<file path="src/rtl/mio_pkg.sv">
// Shared types and constants for the MIO card STEbus front-end: state encoding,
// bus polarity and the card's default decode map.
package mio_pkg;

   typedef enum logic [2:0] {
      RECOVER,
      IDLE,
      ACCESS,
      ACK,
      MISS
   } state_e;

   localparam logic ASSERTED_N = 1'b0;
   localparam logic NEGATED_N  = 1'b1;

   // MIO map: ch0 CompactFlash, ch1 printer, ch2 legacy alias over 0..7, ch3 RTC
   localparam logic [19:0] MIO_BASES = {5'b10000, 5'b00000, 5'b00100, 5'b00000};
   localparam logic [19:0] MIO_MASKS = {5'b11110, 5'b11000, 5'b11100, 5'b11100};
   localparam logic [15:0] MIO_WAITS = {4'd3, 4'd1, 4'd2, 4'd0};

   function automatic int CH_W(input int n);
      return (n <= 1) ? 1 : $clog2(n);
   endfunction

endpackage

</file>
<file path="src/rtl/ste_sync.sv">
// Two-flop synchroniser for a single asynchronous bus signal.
module ste_sync #(
   parameter logic RST_VAL = 1'b1
) (
   input  logic clk,
   input  logic reset,
   input  logic d,
   output logic q
);

   logic meta_q;
   logic sync_q;

   // NOTE: flops take non-blocking assignments so every stage samples the old value of the one before it.
   always_ff @(posedge clk) begin
      if (!reset) begin
         meta_q <= RST_VAL;
         sync_q <= RST_VAL;
      end else begin
         meta_q <= d;
         sync_q <= meta_q;
      end
   end

   assign q = sync_q;

endmodule

</file>
<file path="src/rtl/ste_io_decoder.sv">
// STEbus slave front-end: windowed chip-select decode, wait states, peripheral
// ready and bus-error timeout generating DATACK*.
module ste_io_decoder
   import mio_pkg::*;
#(
   parameter int                          ADDR_W  = 5,
   parameter int                          NCH     = 4,
   parameter logic [NCH*ADDR_W-1:0]       BASES   = '0,
   parameter logic [NCH*ADDR_W-1:0]       MASKS   = '1,
   parameter int                          WAIT_W  = 4,
   parameter logic [NCH*WAIT_W-1:0]       WAITS   = '0,
   parameter int                          TO_W    = 8,
   parameter int                          TIMEOUT = 200
) (
   input  logic              clk,
   input  logic              reset,
   input  logic [ADDR_W-1:0] addr,
   input  logic              cm0,
   input  logic              ce,
   input  logic [NCH-1:0]    rdy,
   output logic              datack,
   output logic [NCH-1:0]    cs_n,
   output logic              rd,
   output logic              wr,
   output logic              berr,
   output logic [2:0]        chan
);

   localparam int          CHW      = CH_W(NCH);
   localparam logic [31:0] TO_LIMIT = 32'(TIMEOUT);

   state_e            state_q, state_d;
   logic [CHW-1:0]    ch_q, ch_d;
   logic              cm0_q, cm0_d;
   logic [WAIT_W-1:0] cnt_q, cnt_d;
   logic [TO_W-1:0]   tcnt_q, tcnt_d;
   logic              berr_q, berr_d;
   logic [1:0]        rec_q, rec_d;

   logic              ce_s;
   logic              hit;
   logic [CHW-1:0]    hit_ch;
   logic              timeout_hit;
   logic              active;
   logic [WAIT_W-1:0] wait_of [NCH];

   ste_sync #(.RST_VAL(1'b1)) u_ce_sync (
      .clk   (clk),
      .reset (reset),
      .d     (ce),
      .q     (ce_s)
   );

   for (genvar g = 0; g < NCH; g++) begin : g_wait
      assign wait_of[g] = WAITS[g*WAIT_W +: WAIT_W];
   end

   // Scan downwards so the lowest matching channel is the last one written.
   always_comb begin
      hit    = 1'b0;
      hit_ch = '0;
      for (int i = NCH - 1; i >= 0; i--) begin
         if (((addr ^ BASES[i*ADDR_W +: ADDR_W]) & MASKS[i*ADDR_W +: ADDR_W]) == '0) begin
            hit    = 1'b1;
            hit_ch = CHW'(i);
         end
      end
   end

   assign timeout_hit = (32'(tcnt_q) + 32'd1) >= TO_LIMIT;

   // NOTE: every signal written here gets a default first, so no latch is inferred on any path.
   always_comb begin
      state_d = state_q;
      ch_d    = ch_q;
      cm0_d   = cm0_q;
      cnt_d   = cnt_q;
      tcnt_d  = tcnt_q;
      berr_d  = 1'b0;
      rec_d   = (rec_q != 2'd0) ? rec_q - 2'd1 : rec_q;
      case (state_q)
         // The synchroniser refills with reset values, so its output is trusted only once rec_q drains.
         RECOVER: if (rec_q == 2'd0 && ce_s != ASSERTED_N) state_d = IDLE;
         IDLE: begin
            if (ce_s == ASSERTED_N) begin
               ch_d    = hit_ch;
               cm0_d   = cm0;
               cnt_d   = wait_of[hit_ch];
               tcnt_d  = '0;
               state_d = hit ? ACCESS : MISS;
            end
         end
         ACCESS: begin
            tcnt_d = (tcnt_q == '1) ? tcnt_q : tcnt_q + 1'b1;
            if (cnt_q != '0) cnt_d = cnt_q - 1'b1;
            if (ce_s != ASSERTED_N) begin
               state_d = IDLE;
            end else if (cnt_q == '0 && rdy[ch_q]) begin
               state_d = ACK;
            end else if (timeout_hit) begin
               state_d = ACK;
               berr_d  = 1'b1;
            end
         end
         ACK, MISS: if (ce_s != ASSERTED_N) state_d = IDLE;
         default: state_d = RECOVER;
      endcase
   end

   always_ff @(posedge clk) begin
      if (!reset) begin
         state_q <= RECOVER;
         ch_q    <= '0;
         cm0_q   <= 1'b0;
         cnt_q   <= '0;
         tcnt_q  <= '0;
         berr_q  <= 1'b0;
         rec_q   <= 2'd2;
      end else begin
         state_q <= state_d;
         ch_q    <= ch_d;
         cm0_q   <= cm0_d;
         cnt_q   <= cnt_d;
         tcnt_q  <= tcnt_d;
         berr_q  <= berr_d;
         rec_q   <= rec_d;
      end
   end

   assign active = (state_q == ACCESS) || (state_q == ACK);

   always_comb begin
      cs_n   = {NCH{NEGATED_N}};
      rd     = NEGATED_N;
      wr     = NEGATED_N;
      datack = NEGATED_N;
      chan   = '0;
      if (active) begin
         cs_n[ch_q] = ASSERTED_N;
         if (cm0_q) rd = ASSERTED_N;
         else       wr = ASSERTED_N;
         chan = 3'(ch_q);
      end
      if (state_q == ACK) datack = ASSERTED_N;
   end

   assign berr = berr_q;

endmodule

</file>
<file path="config.mk">
export PLATFORM = ihp-sg13g2
export DESIGN_NAME = ste_io_decoder
export DESIGN_NICKNAME = d
export VERILOG_FILES = /design/src/rtl/mio_pkg.sv /design/src/rtl/ste_sync.sv /design/src/rtl/ste_io_decoder.sv
export SDC_FILE = /design/constraint.sdc
export NUM_CORES = 1
export LEC_CHECK = 0
export ABC_AREA = 1
export BUFFER_PORTS_ARGS = -buffer_cell sg13g2_buf_2
export CORE_UTILIZATION = 25
export CTS_BUF_LIST = sg13g2_buf_2 sg13g2_buf_4 sg13g2_buf_8
export CTS_CLUSTER_SIZE = 5
export DETAILED_ROUTE_END_ITERATION = 6
export PLACE_DENSITY = 0.4
export RECOVER_POWER = 25
export REMOVE_ABC_BUFFERS = 1
export SETUP_SLACK_MARGIN = 0.4
export SYNTH_ARGS = -nofsm -noshare
export SYNTH_HDL_FRONTEND = slang
export SYNTH_HIERARCHICAL = 1
export SYNTH_SLANG_ARGS = --single-unit
</file>
<file path="constraint.sdc">
create_clock -name clk -period 1.2 [get_ports clk]
set_input_delay 0.06 -clock clk [delete_from_list [all_inputs] [get_ports clk]]
set_output_delay 0.06 -clock clk [all_outputs]
set_load 0.02 [all_outputs]
</file>
### Yosys cells after proc, flatten, opt, wreduce, memory -nomap -nowiden

Cells that the tools add are included.
Widths: inputs -> output; s select.

* input bits: 13
* output and inout port bits: 11
* flip-flop bits (word level): 21
* logic and storage cells: 65

* reductions and logical operators: 16
* eq/ne operators: 11
* muxes and demuxes: 22
* magnitude comparators: 1
* bitwise operators: 3
* add/subtract/negate cells: 4

Operators by type and width (number)
* $mux 3: 7
* $mux 8: 2
* $pmux 8 s2: 1
* $pmux 3 s4: 1
* $add 8x1->9 const B: 1
* $ge 9x8->1 const B: 1
* $add 8x1->8 const B: 1
* $eq 8x8->1 const B: 1
* $mux 1: 8
* $mux 4: 2
* $ne 2x2->1 const B: 4
* $pmux 4 s2: 1
* $eq 3x2->1 const B: 2
* $reduce_and 3->1: 2
* $logic_not 5->1: 1
* $logic_not 4->1: 1
* $ne 4x3->1 const B: 1
* $reduce_and 4->1: 1
* $reduce_bool 2->1: 2
* $reduce_bool 4->1: 1
* $reduce_or 4->1: 1
* $sub 4x1->4 const B: 1
* $eq 3x1->1 const B: 1
* $eq 3x3->1 const B: 1
* other kinds (9): 12

### Depth between registers and ports, before layout

Gate-level depths: netlist of the first run.

* depth in word-level cells: 6
* depth in mapped cells: 12
* gate-level depth less buffers: 12

### By module

Netlist of the first run, hierarchy kept.

Modules (own cells, without submodules)
* ste_io_decoder: sequential area each 930.8 um^2, cells an instance 143, area each 1990.3 um^2, instances 1
* ste_sync: sequential area each 98.0 um^2, cells an instance 7, area each 141.5 um^2, instances 1

### Least setup slack after synthesis of the first run

OpenSTA, ideal clock, no wires.

* path type: register to register
* start point: register state_q[1]
* end point: register state_q[0]
* arrival time: 1.084 ns
* stages on the path, launching flop included: 13
* slack: -0.001 ns
* clock period less this slack: 1.201 ns
* library setup time: 0.118 ns
* path buffers: 0
* required time: 1.082 ns
* cell sequence: dfrbpq_1 -> inv_4 -> nor2_2 -> inv_2 -> nor2_2 -> inv_4 -> nor2_2 -> inv_1 -> a21oi_2 -> nand3_1 -> nand2_2 -> nand2_1 -> nor2b_1

* longest elaborated chain between the ends: 4
* elaborated cells between the ends (all ways): 12
* those cells by class: eq/ne: 8; mux: 1; reduce/logical: 3

RTL lines
* from (decl): line ste_io_decoder.sv:32 `state_e state_q, state_d;`
* from (signal assigned): line ste_io_decoder.sv:120 `state_q <= state_d;`
* $eq 3x2->1 or $eq 3x3->1 (tied branches): line ste_io_decoder.sv:81 `case (state_q)`
* $reduce_or 2->1: line ste_io_decoder.sv:81
* $ne 2x1->1 (no line)
* $reduce_and 4->1 (no line)

Several ways; a longest one is shown, not always the timed one.
A chain may end at the register's enable or synchronous reset.

### Worst setup path after layout of the first run

* start point: register tcnt_q[0]
* end point: register state_q[2]

* longest elaborated chain between the ends: 4

RTL lines
* from (decl): line ste_io_decoder.sv:36 `logic [TO_W-1:0] tcnt_q, tcnt_d;`
* from (signal assigned): line ste_io_decoder.sv:124 `tcnt_q <= tcnt_d;`
* $add 8x1->9: line ste_io_decoder.sv:70 `assign timeout_hit = (32'(tcnt_q) + 32'd1) >= TO_LIMIT;`
* $ge 9x8->1: line ste_io_decoder.sv:70
* $ne 4x3->1 (no line)
* $reduce_and 4->1 (no line)

Every way passes these cells.

==> results of run 1 <==
state kept, by name (all words and copies together) (netlist names):
signal            cells
cnt_q                 4
u_ce_sync/q           1
tcnt_q                8
rec_q                 2
berr                  1
state_q               3
u_ce_sync/meta_q      1
cm0_q                 1
stage by stage:
step / instances / setup WS [ns] / setup TNS, ns / utilization (%)
3_3_place_gp: 201 / -0.00954 / -0.0194 / 30.6
6_report: 245 / -0.00425 / -0.00479 / 37.5
3_5_place_dp: 201 / -0.0352 / -0.214 / 30.6
4_1_cts: 239 / 0.0131 / 0 / 35.1
2_1_floorplan: 167 / -0.00129 / -0.00388 / -
5_1_grt: 245 / -0.144 / -0.943 / 37.5
per-layer routing:
layer / part of all wire, % / wire length, µm
Metal4: 0.68 / 29
Metal3: 38 / 1630
Metal2: 61 / 2630
Metal5: 0 / 0
synth_stat cells (all sizes together):
cell	instances	area, µm²
a21o	2	25.4
a21oi	14	138
a221oi	4	58.1
a22oi	2	21.7
and3	1	12.7
buf	7	50.8
dfrbpq	21	1030
inv	22	136
nand2	31	243
nand2b	3	27.2
nand3	8	72.6
nand4	1	10.9
nor2	13	105
nor2b	4	39.9
nor3	2	18.1
nor4	1	10.9
o21ai	8	72.6
or2	1	9.07
tiehi	2	14.5
tielo	1	7.26
xnor2	1	14.5
xor2	1	14.5
power breakdown:
part	switching (µW)	internal (µW)	total (µW)
Clock	166	161	328
Combinational	390	435	825
Sequential	43.3	1050	1090
what timing repair did:
| item | CTS | global route |
|---|---|---|
| setup buffers | 30 | 6 |
| hold buffers | 0 | 0 |
| resized for setup | 17 | 24 |
| endpoints found under the setup margin | 20 | 21 |
| endpoints found under the hold margin | 0 | 0 |
| pin swaps | 9 | 6 |
worst register-to-register path, delay by kind of cell (launching register included):
| family | cells | stage delay [ns] |
|---|---|---|
| simple gates | 11 | 0.80 |
| buf+inv | 1 | 0.10 |
| flops | 1 | 0.20 |
cell type report:
type	instances	area, µm²
clock buffers	5	72.6
inverters	22	136
flip-flops and latches	21	1040
fillers	571	5200
tie cells	27	196
multi-input cells	97	973
clock inverters	3	16.3
repair buffers	70	684
worst min-delay path by stage:
stage	depth (start not counted)	start	slack [ns]	to
final	3	ce	0.01	u_ce_sync/meta_q$_SDFF_PN1_
after global routing	3	ce	0.003	u_ce_sync/meta_q$_SDFF_PN1_
after CTS	3	ce	0.005	u_ce_sync/meta_q$_SDFF_PN1_
after detailed placement	3	ce	0.21	u_ce_sync/meta_q$_SDFF_PN1_
after global placement	3	ce	0.21	u_ce_sync/meta_q$_SDFF_PN1_
after floorplan	1	reset	0.13	u_ce_sync/meta_q$_SDFF_PN1_
logic make-up after synthesis:
| logic type | after synthesis | share of synthesized area [%] |
|---|---|---|
| simple gates | 65 | 25.8 |
| compound gates | 30 | 14.8 |
| buf+inv | 29 | 8.77 |
| flops | 21 | 48.3 |
| other cells | 3 | 1.02 |
| xor+xnor | 2 | 1.36 |
==> run_results.csv, run 1 <==
group,metric,value,unit
status,status,"finished, violations left",
status,failed_checks,"setup timing",
critical_path,path_delay_family,"simple AND/OR/NAND/NOR gates",
timing,hold_viol,0,
critical_path,path_class,"reg -> reg",
global_routing,overflow,0,
floorplanning,taps,0,
drt,routedWlPerCell,17.5,µm
critical_path,r2r_setup_slack,-0.004,ns
synth,ys_seq_elements,21,
critical_path,crit_end,"state_q[2]$_SDFFE_PN0P_",
timing,drv_slew,0,
clocking,worstSkewPairLatency,0.19,ns
timing,worst_slack,-0.00425,ns
critical_path,required,1.27,ns
finish,syn2layout_area_growth,46.2,%
global_routing,grt_pass1_wl,6.82,mm
clocking,cts_tree,"built",
timing,fin_worst_skew,0.00347,ns
drt,drc,0,
timing,finalSetupViolations,2,
critical_path,cp_slowest_cell,"dfrbpq_2",
critical_path,end_kind,"flip-flop",
clocking,ctsLongestPathBuffers,2,
global_routing,antenna_found_initial,0,
synth,yosysSeqAreaShare,48.3,%
critical_path,critical_path.cell_chain,"nand2_2 > nor2b_2 > nand3_1 > nand2b_1 > nand2_1 > nand2_2 > nand2_2 > nand3_1 > buf_4 > nand2_2 > nand2_1 > nor2b_1",
floorplanning,design.core.area,8320,µm²
timing,worst_pin_slew,0.288,ns
floorplanning,chipHeight,127,µm
critical_path,crit_arrival,1.28,ns
global_routing,grt_pass1_vias,1206,
finish,drive_above_1_share,29.8,%
global_routing,grt_use_total,3.82,%
drt,drtPass1Iterations,4,
synth,yosysWarnings,4,
drt,ant_nets,0,
finish,finalInstanceArea,3120,µm²
drt,vias_per_cell,4.68,
synth,syn_avg_cell_area,14.2,µm²
timing,rsz0062_at_grt,"yes",
critical_path,path_depth,12,
clocking,cts_made_buffers,5,
drt,num_vias,1146,
placement,place.gp.congestion,0.492,
power_and_ir_drop,finalPower,2250,µW
placement,port_buffers,14,
timing,min_period,1.20,ns
timing,drv_fanout,0,
power_and_ir_drop,power_density,721,nW/µm²
critical_path,rr_endpoint,"state_q[2]$_SDFFE_PN0P_",
global_routing,grt_max_degree,9,
clocking,cts-root-buf,"buf_4",
critical_path,r2r_cells,12,
timing,hold_ws,0.0144,ns
timing,slew_headroom,88.5,%
global_routing,grt.metal4_usage,0,%
placement,post_dp_cell_area,2540,µm²
floorplanning,row_count,24,
finish,final_nets,257,
timing,timing.final.crit_share,100,%
finish,num_antenna_cells,0,
global_routing,metal2_usage,10.0,%
synth,postSynthCellCount,150,
clocking,h-tree-depth,2,
power_and_ir_drop,ir_worst_vdd,5.10,mV
floorplanning,initial_core_util,25.6,%
finish,layout_commonest_cell,"buf_1",
critical_path,critPathMaxFanout,4,
floorplanning,dieArea,16200,µm²
finish,final_cell_mix,"buf_1 (43), tiehi (24), inv_1 (20)",
job,drv_cap,0,
global_routing,grt_busiest_layer,"Metal2",
floorplanning,die_w,127,µm
timing,fmax,830,MHz
synth,synth_cell_types,28,
clocking,cts.reportedPaths.clkPinSlew,0.04,ns
drt,totalWireLength,4.29,mm
critical_path,r2r-start,"tcnt_q[0]$_SDFFE_PN0P_",
critical_path,critPathBufInv,1,
critical_path,path_common_cell,"nand2_2",
critical_path,max_stage_delay,0.20,ns
drt,first_iter_violations,62,
clocking,clock-sinks,21,
placement,hpwl,2.97,mm
worst_hold_path,min_path_type,"in -> reg",
critical_path,critPathLaunch,"tcnt_q[0]$_SDFFE_PN0P_",
floorplanning,io_pins,24,
global_routing,metal3_usage,5.77,%
power_and_ir_drop,leakage,0.333,µW
synth,syn-cell-area,2130,µm²
critical_path,start_kind,"flip-flop",
Power figures use the tool's default switching activity.
==> inputs of run 2 (changes only) <==
Settings changed: CORE_ASPECT_RATIO set to 1.1.
==> run_results.csv, run 2 (synthesis gave the netlist of run 1 again) <==
group,metric,value,unit
status,status,"finished, violations left",
status,failed_checks,"setup timing",
timing,hold_ws,0.0199,ns
power_and_ir_drop,ir_worst_vdd,7.03,mV
clocking,cts_tree,"built",
timing,rsz0062_at_grt,"yes",
critical_path,path_depth,12,
job,drv_cap,0,
floorplanning,row_count,25,
floorplanning,io_pins,24,
finish,largest_reg_flops,8,
critical_path,crit_end,"state_q[2]$_SDFFE_PN0P_",
timing,hold_viol,0,
finish,regMostFlops,"tcnt_q",
floorplanning,chipHeight,132,µm
timing,worst_pin_slew,0.297,ns
global_routing,antenna_found_initial,0,
drt,drtPass1Iterations,4,
critical_path,critPathLaunch,"tcnt_q[1]$_SDFFE_PN0P_",
finish,syn2layout_area_growth,43.1,%
critical_path,start_kind,"flip-flop",
timing,min_period,1.22,ns
timing,slew_headroom,88.2,%
global_routing,overflow,0,
timing,fmax,822,MHz
floorplanning,dieArea,16200,µm²
power_and_ir_drop,power_density,694,nW/µm²
timing,fin_worst_skew,0.00259,ns
finish,drive_above_1_share,34.0,%
finish,num_antenna_cells,0,
global_routing,grt_pass1_vias,1102,
global_routing,grt_use_total,3.51,%
clocking,worstSkewPairLatency,0.19,ns
drt,totalWireLength,4.17,mm
worst_hold_path,min_path_type,"in -> reg",
clocking,h-tree-depth,2,
critical_path,end_kind,"flip-flop",
critical_path,max_stage_delay,0.20,ns
critical_path,crit_arrival,1.29,ns
finish,final_cells,238,
floorplanning,initial_core_util,25.8,%
critical_path,critPathBufInv,3,
clocking,cts.reportedPaths.clkPinSlew,0.04,ns
drt,ant_nets,0,
critical_path,path_class,"reg -> reg",
timing,timing.final.crit_share,101,%
drt,vias_per_cell,4.66,
clocking,cts-root-buf,"buf_4",
critical_path,path_delay_family,"simple AND/OR/NAND/NOR gates",
clocking,ctsLongestPathBuffers,2,
timing,worst_slack,-0.0159,ns
drt,drc,0,
clocking,cts_made_buffers,5,
power_and_ir_drop,leakage,0.335,µW
timing,drv_slew,0,
drt,routedWlPerCell,17.5,µm
timing,finalSetupViolations,3,
critical_path,critical_path.cell_chain,"nand2_2 > nor2b_2 > buf_1 > nand4_1 > buf_4 > nor2_2 > nand2_2 > nand3_1 > buf_4 > nand2_2 > nand2_2 > nor2b_2",
critical_path,required,1.27,ns
placement,place.gp.congestion,0.496,
placement,port_buffers,14,
critical_path,rr_endpoint,"state_q[2]$_SDFFE_PN0P_",
critical_path,r2r_setup_slack,-0.02,ns
global_routing,grt_pass1_wl,6.37,mm
timing,drv_fanout,0,
finish,layout_commonest_cell,"buf_1",
finish,reg_top3,"tcnt_q: 8 flops, cnt_q: 4 flops, state_q: 3 flops",
critical_path,cp_slowest_cell,"dfrbpq_2",
floorplanning,die_w,123,µm
floorplanning,design.core.area,8260,µm²
global_routing,grt_max_degree,9,
clocking,holdBufCountCts,0,
placement,hpwl,3.00,mm
finish,final_nets,250,
critical_path,path_common_cell,"nand2_2",
placement,placedCellCount,200,
drt,num_vias,1108,
clocking,clock-sinks,21,
drt,first_iter_violations,48,
critical_path,r2r-start,"tcnt_q[1]$_SDFFE_PN0P_",
finish,final_cell_mix,"buf_1 (30), buf_2 (25), tiehi (24)",
floorplanning,taps,0,
critical_path,critPathMaxFanout,4,
critical_path,r2r_cells,12,
[run 2: where the power goes]
part           switching, µW  total [µW]  internal, µW
clock                    168         329           161
sequential              44.8        1100          1050
combinational            358         693           335
total                    570        2120          1550
[run 2: tightest hold or removal path, cell delays in order]
cell and delay [ns]:
buf_2 0.06, inv_2 0.03, nand2_2 0.03
[run 2: worst min path at each step]
stage | startpoint | endpoint | slack, ns | cells after the start
after floorplan | reset | u_ce_sync/meta_q$_SDFF_PN1_ | 0.13 | 1
after global placement | ce | u_ce_sync/meta_q$_SDFF_PN1_ | 0.22 | 3
after detailed placement | ce | u_ce_sync/meta_q$_SDFF_PN1_ | 0.22 | 3
after CTS | ce | u_ce_sync/meta_q$_SDFF_PN1_ | 0.01 | 3
after global routing | ce | u_ce_sync/meta_q$_SDFF_PN1_ | 0.008 | 3
final | ce | u_ce_sync/meta_q$_SDFF_PN1_ | 0.02 | 3
[run 2: cell type report]
cell class              instances  area (µm²)
multi-input cells              97         973
tie cells                      27         196
clock buffers                   5        72.6
inverters                      22         142
clock inverters                 3        16.3
repair buffers                 63         615
flip-flops and latches         21        1040
fillers                       558        5200
[run 2: repair_timing]
item | in CTS | in global routing
endpoints found under the hold margin | 0 | 0
pin swaps | 9 | 14
setup buffers | 22 | 8
gates resized for setup | 33 | 16
setup endpoints to repair | 20 | 20
[run 2: through the flow]
| stage | setup TNS, ns | util (%) | total power [µW] | instance area [µm²] | setup WS [ns] |
|---|---|---|---|---|---|
| after floorplan | -0.00388 | - | 1440 | 2260 | -0.00129 |
| after global placement | -0.0358 | 30.7 | 1590 | 2530 | -0.0146 |
| after detailed placement | -0.0472 | 30.7 | 1600 | 2530 | -0.0166 |
| after CTS | -0.0200 | 35.7 | 2080 | 2950 | -0.0106 |
| after global routing | -0.808 | 37.0 | 2240 | 3050 | -0.106 |
| final | -0.0411 | 37.0 | 2120 | 3050 | -0.0159 |
[run 2: metal layers]
layer | wire, µm | global-route usage [%]
Metal2 | 2510 | 9.45
Metal3 | 1620 | 5.15
Metal4 | 40 | 0
Metal5 | 0 | 0
==> inputs of run 3 (changes only) <==
Settings changed: ABC_AREA 1 to not set, CTS_CLUSTER_SIZE 5 to not set, PLACE_DENSITY 0.4 to 0.41.
==> run_results.csv, run 3 <==
group,metric,value,unit
global_routing,antenna_found_initial,0,
synth,postSynthCellCount,131,
critical_path,path_class,"reg -> reg",
timing,hold_ws,0.0248,ns
placement,hpwl,2.84,mm
drt,totalWireLength,4.05,mm
critical_path,r2r_setup_slack,0.22,ns
finish,num_antenna_cells,0,
timing,slew_headroom,91.7,%
clocking,clock-sinks,21,
timing,finalSetupViolations,0,
synth,synth_ff_type,"dfrbpq_1",
floorplanning,io_pins,24,
global_routing,overflow,0,
floorplanning,die_w,121,µm
drt,top_layer_used,"Metal4",
floorplanning,dieArea,15700,µm²
critical_path,critPathLaunch,"state_q[1]$_SDFFE_PN0P_",
power_and_ir_drop,power_density,490,nW/µm²
finish,final_nets,209,
timing,min_period,0.983,ns
synth,syn_avg_cell_area,15.5,µm²
timing,drv_fanout,0,
clocking,ctsLongestPathBuffers,2,
clocking,worstSkewPairLatency,0.19,ns
critical_path,crit_arrival,1.03,ns
finish,reg_top3,"tcnt_q: 8 flops, cnt_q: 4 flops, state_q: 3 flops",
drt,routed-wl-metal3,1.73,mm
finish,drive_above_1_share,31.5,%
timing,hold_viol,0,
synth,synth_cell_types,31,
floorplanning,design.core.area,7750,µm²
clocking,cts-root-buf,"buf_4",
critical_path,start_kind,"flip-flop",
timing,fmax,1020,MHz
timing,worst_pin_slew,0.207,ns
status,status,"completed",
clocking,h-tree-depth,2,
finish,final_cell_mix,"tiehi (24), buf_1 (20), buf_2 (19)",
drt,drtPass1Iterations,4,
timing,rsz0062_at_grt,"yes",
critical_path,r2r-start,"state_q[1]$_SDFFE_PN0P_",
global_routing,grt_max_degree,9,
power_and_ir_drop,leakage,0.320,µW
synth,yosysWarnings,4,
finish,regArea,1040,µm²
finish,largest_reg_flops,8,
synth,yosys-top-cells-count,"dfrbpq_1 (21), a21oi_1 (15), nand2_1 (13), nor2_1 (13), nor3_1 (10)",
clocking,cts.reportedPaths.clkPinSlew,0.04,ns
drt,num_vias,1048,
drt,routedWlPerCell,20.5,µm
floorplanning,initial_core_util,26.2,%
synth,yosysSeqAreaShare,50.7,%
finish,multi_input_area,987,µm²
placement,place.gp.congestion,0.454,
synth,synth_top_area_share,50.7,%
critical_path,end_kind,"flip-flop",
clocking,cts_made_buffers,5,
drt,dr_wl_metal4,42,µm
synth,synthTopCellsByArea,"dfrbpq_1 (51%), a21oi_1 (6.7%), nand2_1 (4.7%), nor2_1 (4.7%), nor3_1 (4.5%)",
critical_path,critPathMaxFanout,3,
finish,syn2layout_area_growth,35.5,%
drt,drt-metal2-wl,2.28,mm
synth,synth_top_area_cell,"dfrbpq_1",
clocking,cts_tree,"built",
floorplanning,chipHeight,129,µm
drt,drc,0,
finish,final.fill_count,526,
drt,first_iter_violations,48,
finish,regMostFlops,"tcnt_q",
timing,drv_slew,0,
critical_path,required,1.24,ns
drt,vias_per_cell,5.32,
synth,synth.most_common_cell,"dfrbpq_1",
global_routing,grt_pass1_vias,1014,
floorplanning,row_count,24,
worst_hold_path,min_path_type,"in -> reg",
finish,layout_commonest_cell,"tiehi",
worst_hold_path,hp-start,"ce",
timing,fin_worst_skew,0.00316,ns
global_routing,grt_use_total,3.68,%
synth,syn-cell-area,2030,µm²
floorplanning,taps,0,
job,drv_cap,0,
placement,port_buffers,14,
global_routing,grt_pass1_wl,6.23,mm
timing,fin_tns_setup,0,ns
clocking,holdBufCountCts,0,
synth,ys_seq_elements,21,
timing,timing.final.crit_share,81.9,%
drt,ant_nets,0,
power_and_ir_drop,ir_worst_vdd,5.13,mV
==> run 3: final timing paths <==
path,to,cells after the start
hold / removal,u_ce_sync/meta_q$_SDFF_PN1_,2
setup / recovery,berr$_SDFF_PP0_,6
setup reg to reg,berr$_SDFF_PP0_,6
hold reg to reg,u_ce_sync/q$_SDFF_PN1_,1
==> run 3: layout make-up <==
class                   instances  share of cell area [%]
flip-flops and latches         21                    37.9
inverters                       4                   0.858
clock inverters                 3                   0.594
clock buffers                   5                    2.64
multi-input cells              94                    35.9
repair buffers                 43                    15.0
tie cells                      27                    7.13
==> run 3: what timing repair did <==
item                                    4_1_cts  5_1_grt
gates resized for setup                      19       21
endpoints found under the setup margin       19       20
gates cloned                                  0        0
pin swaps                                    10       15
setup buffers                                15        9
==> run 3: metal layers <==
layer / vias up / track usage (%)
Metal5: - / 0
Metal1: 571 / -
Metal3: 9 / 5.90
Metal2: 468 / 9.23
Metal4: 0 / 0
==> run 3: critical path: stages (launching register included) <==
cell and delay, ns:
dfrbpq_1 0.19, nor2b_2 0.13, buf_2 0.10, nand2_2 0.08, buf_1 0.09, a21o_1 0.12
nor4_1 0.13
==> run 3: cell families after synthesis <==
logic type	after synthesis	synth area share, %
XOR/XNOR	1	0.716
AO/OA/AOI/OAI	31	15.2
AND/OR/NAND/NOR	62	27.5
other	3	1.07
buffers and inverters	13	4.83
flip-flops	21	50.7
==> run 3: power by group <==
group          internal [µW]  switching (µW)  total [µW]
registers                951            5.53         957
logic                   25.0            41.1        66.1
clock network            161             162         324
==> run 3: stage by stage <==
step | cells | utilization, % | area (µm²) | total power, µW | worst slack, ns
after CTS | 188 | 33.1 | 2570 | 1360 | 0.239
after detailed placement | 165 | 29.6 | 2290 | 1020 | 0.0978
final | 197 | 35.5 | 2750 | 1350 | 0.217
after floorplan | 146 | - | 2130 | 1000 | 0.193
after global placement | 165 | 29.6 | 2290 | 1020 | 0.109
after global routing | 197 | 35.5 | 2750 | 1390 | 0.165
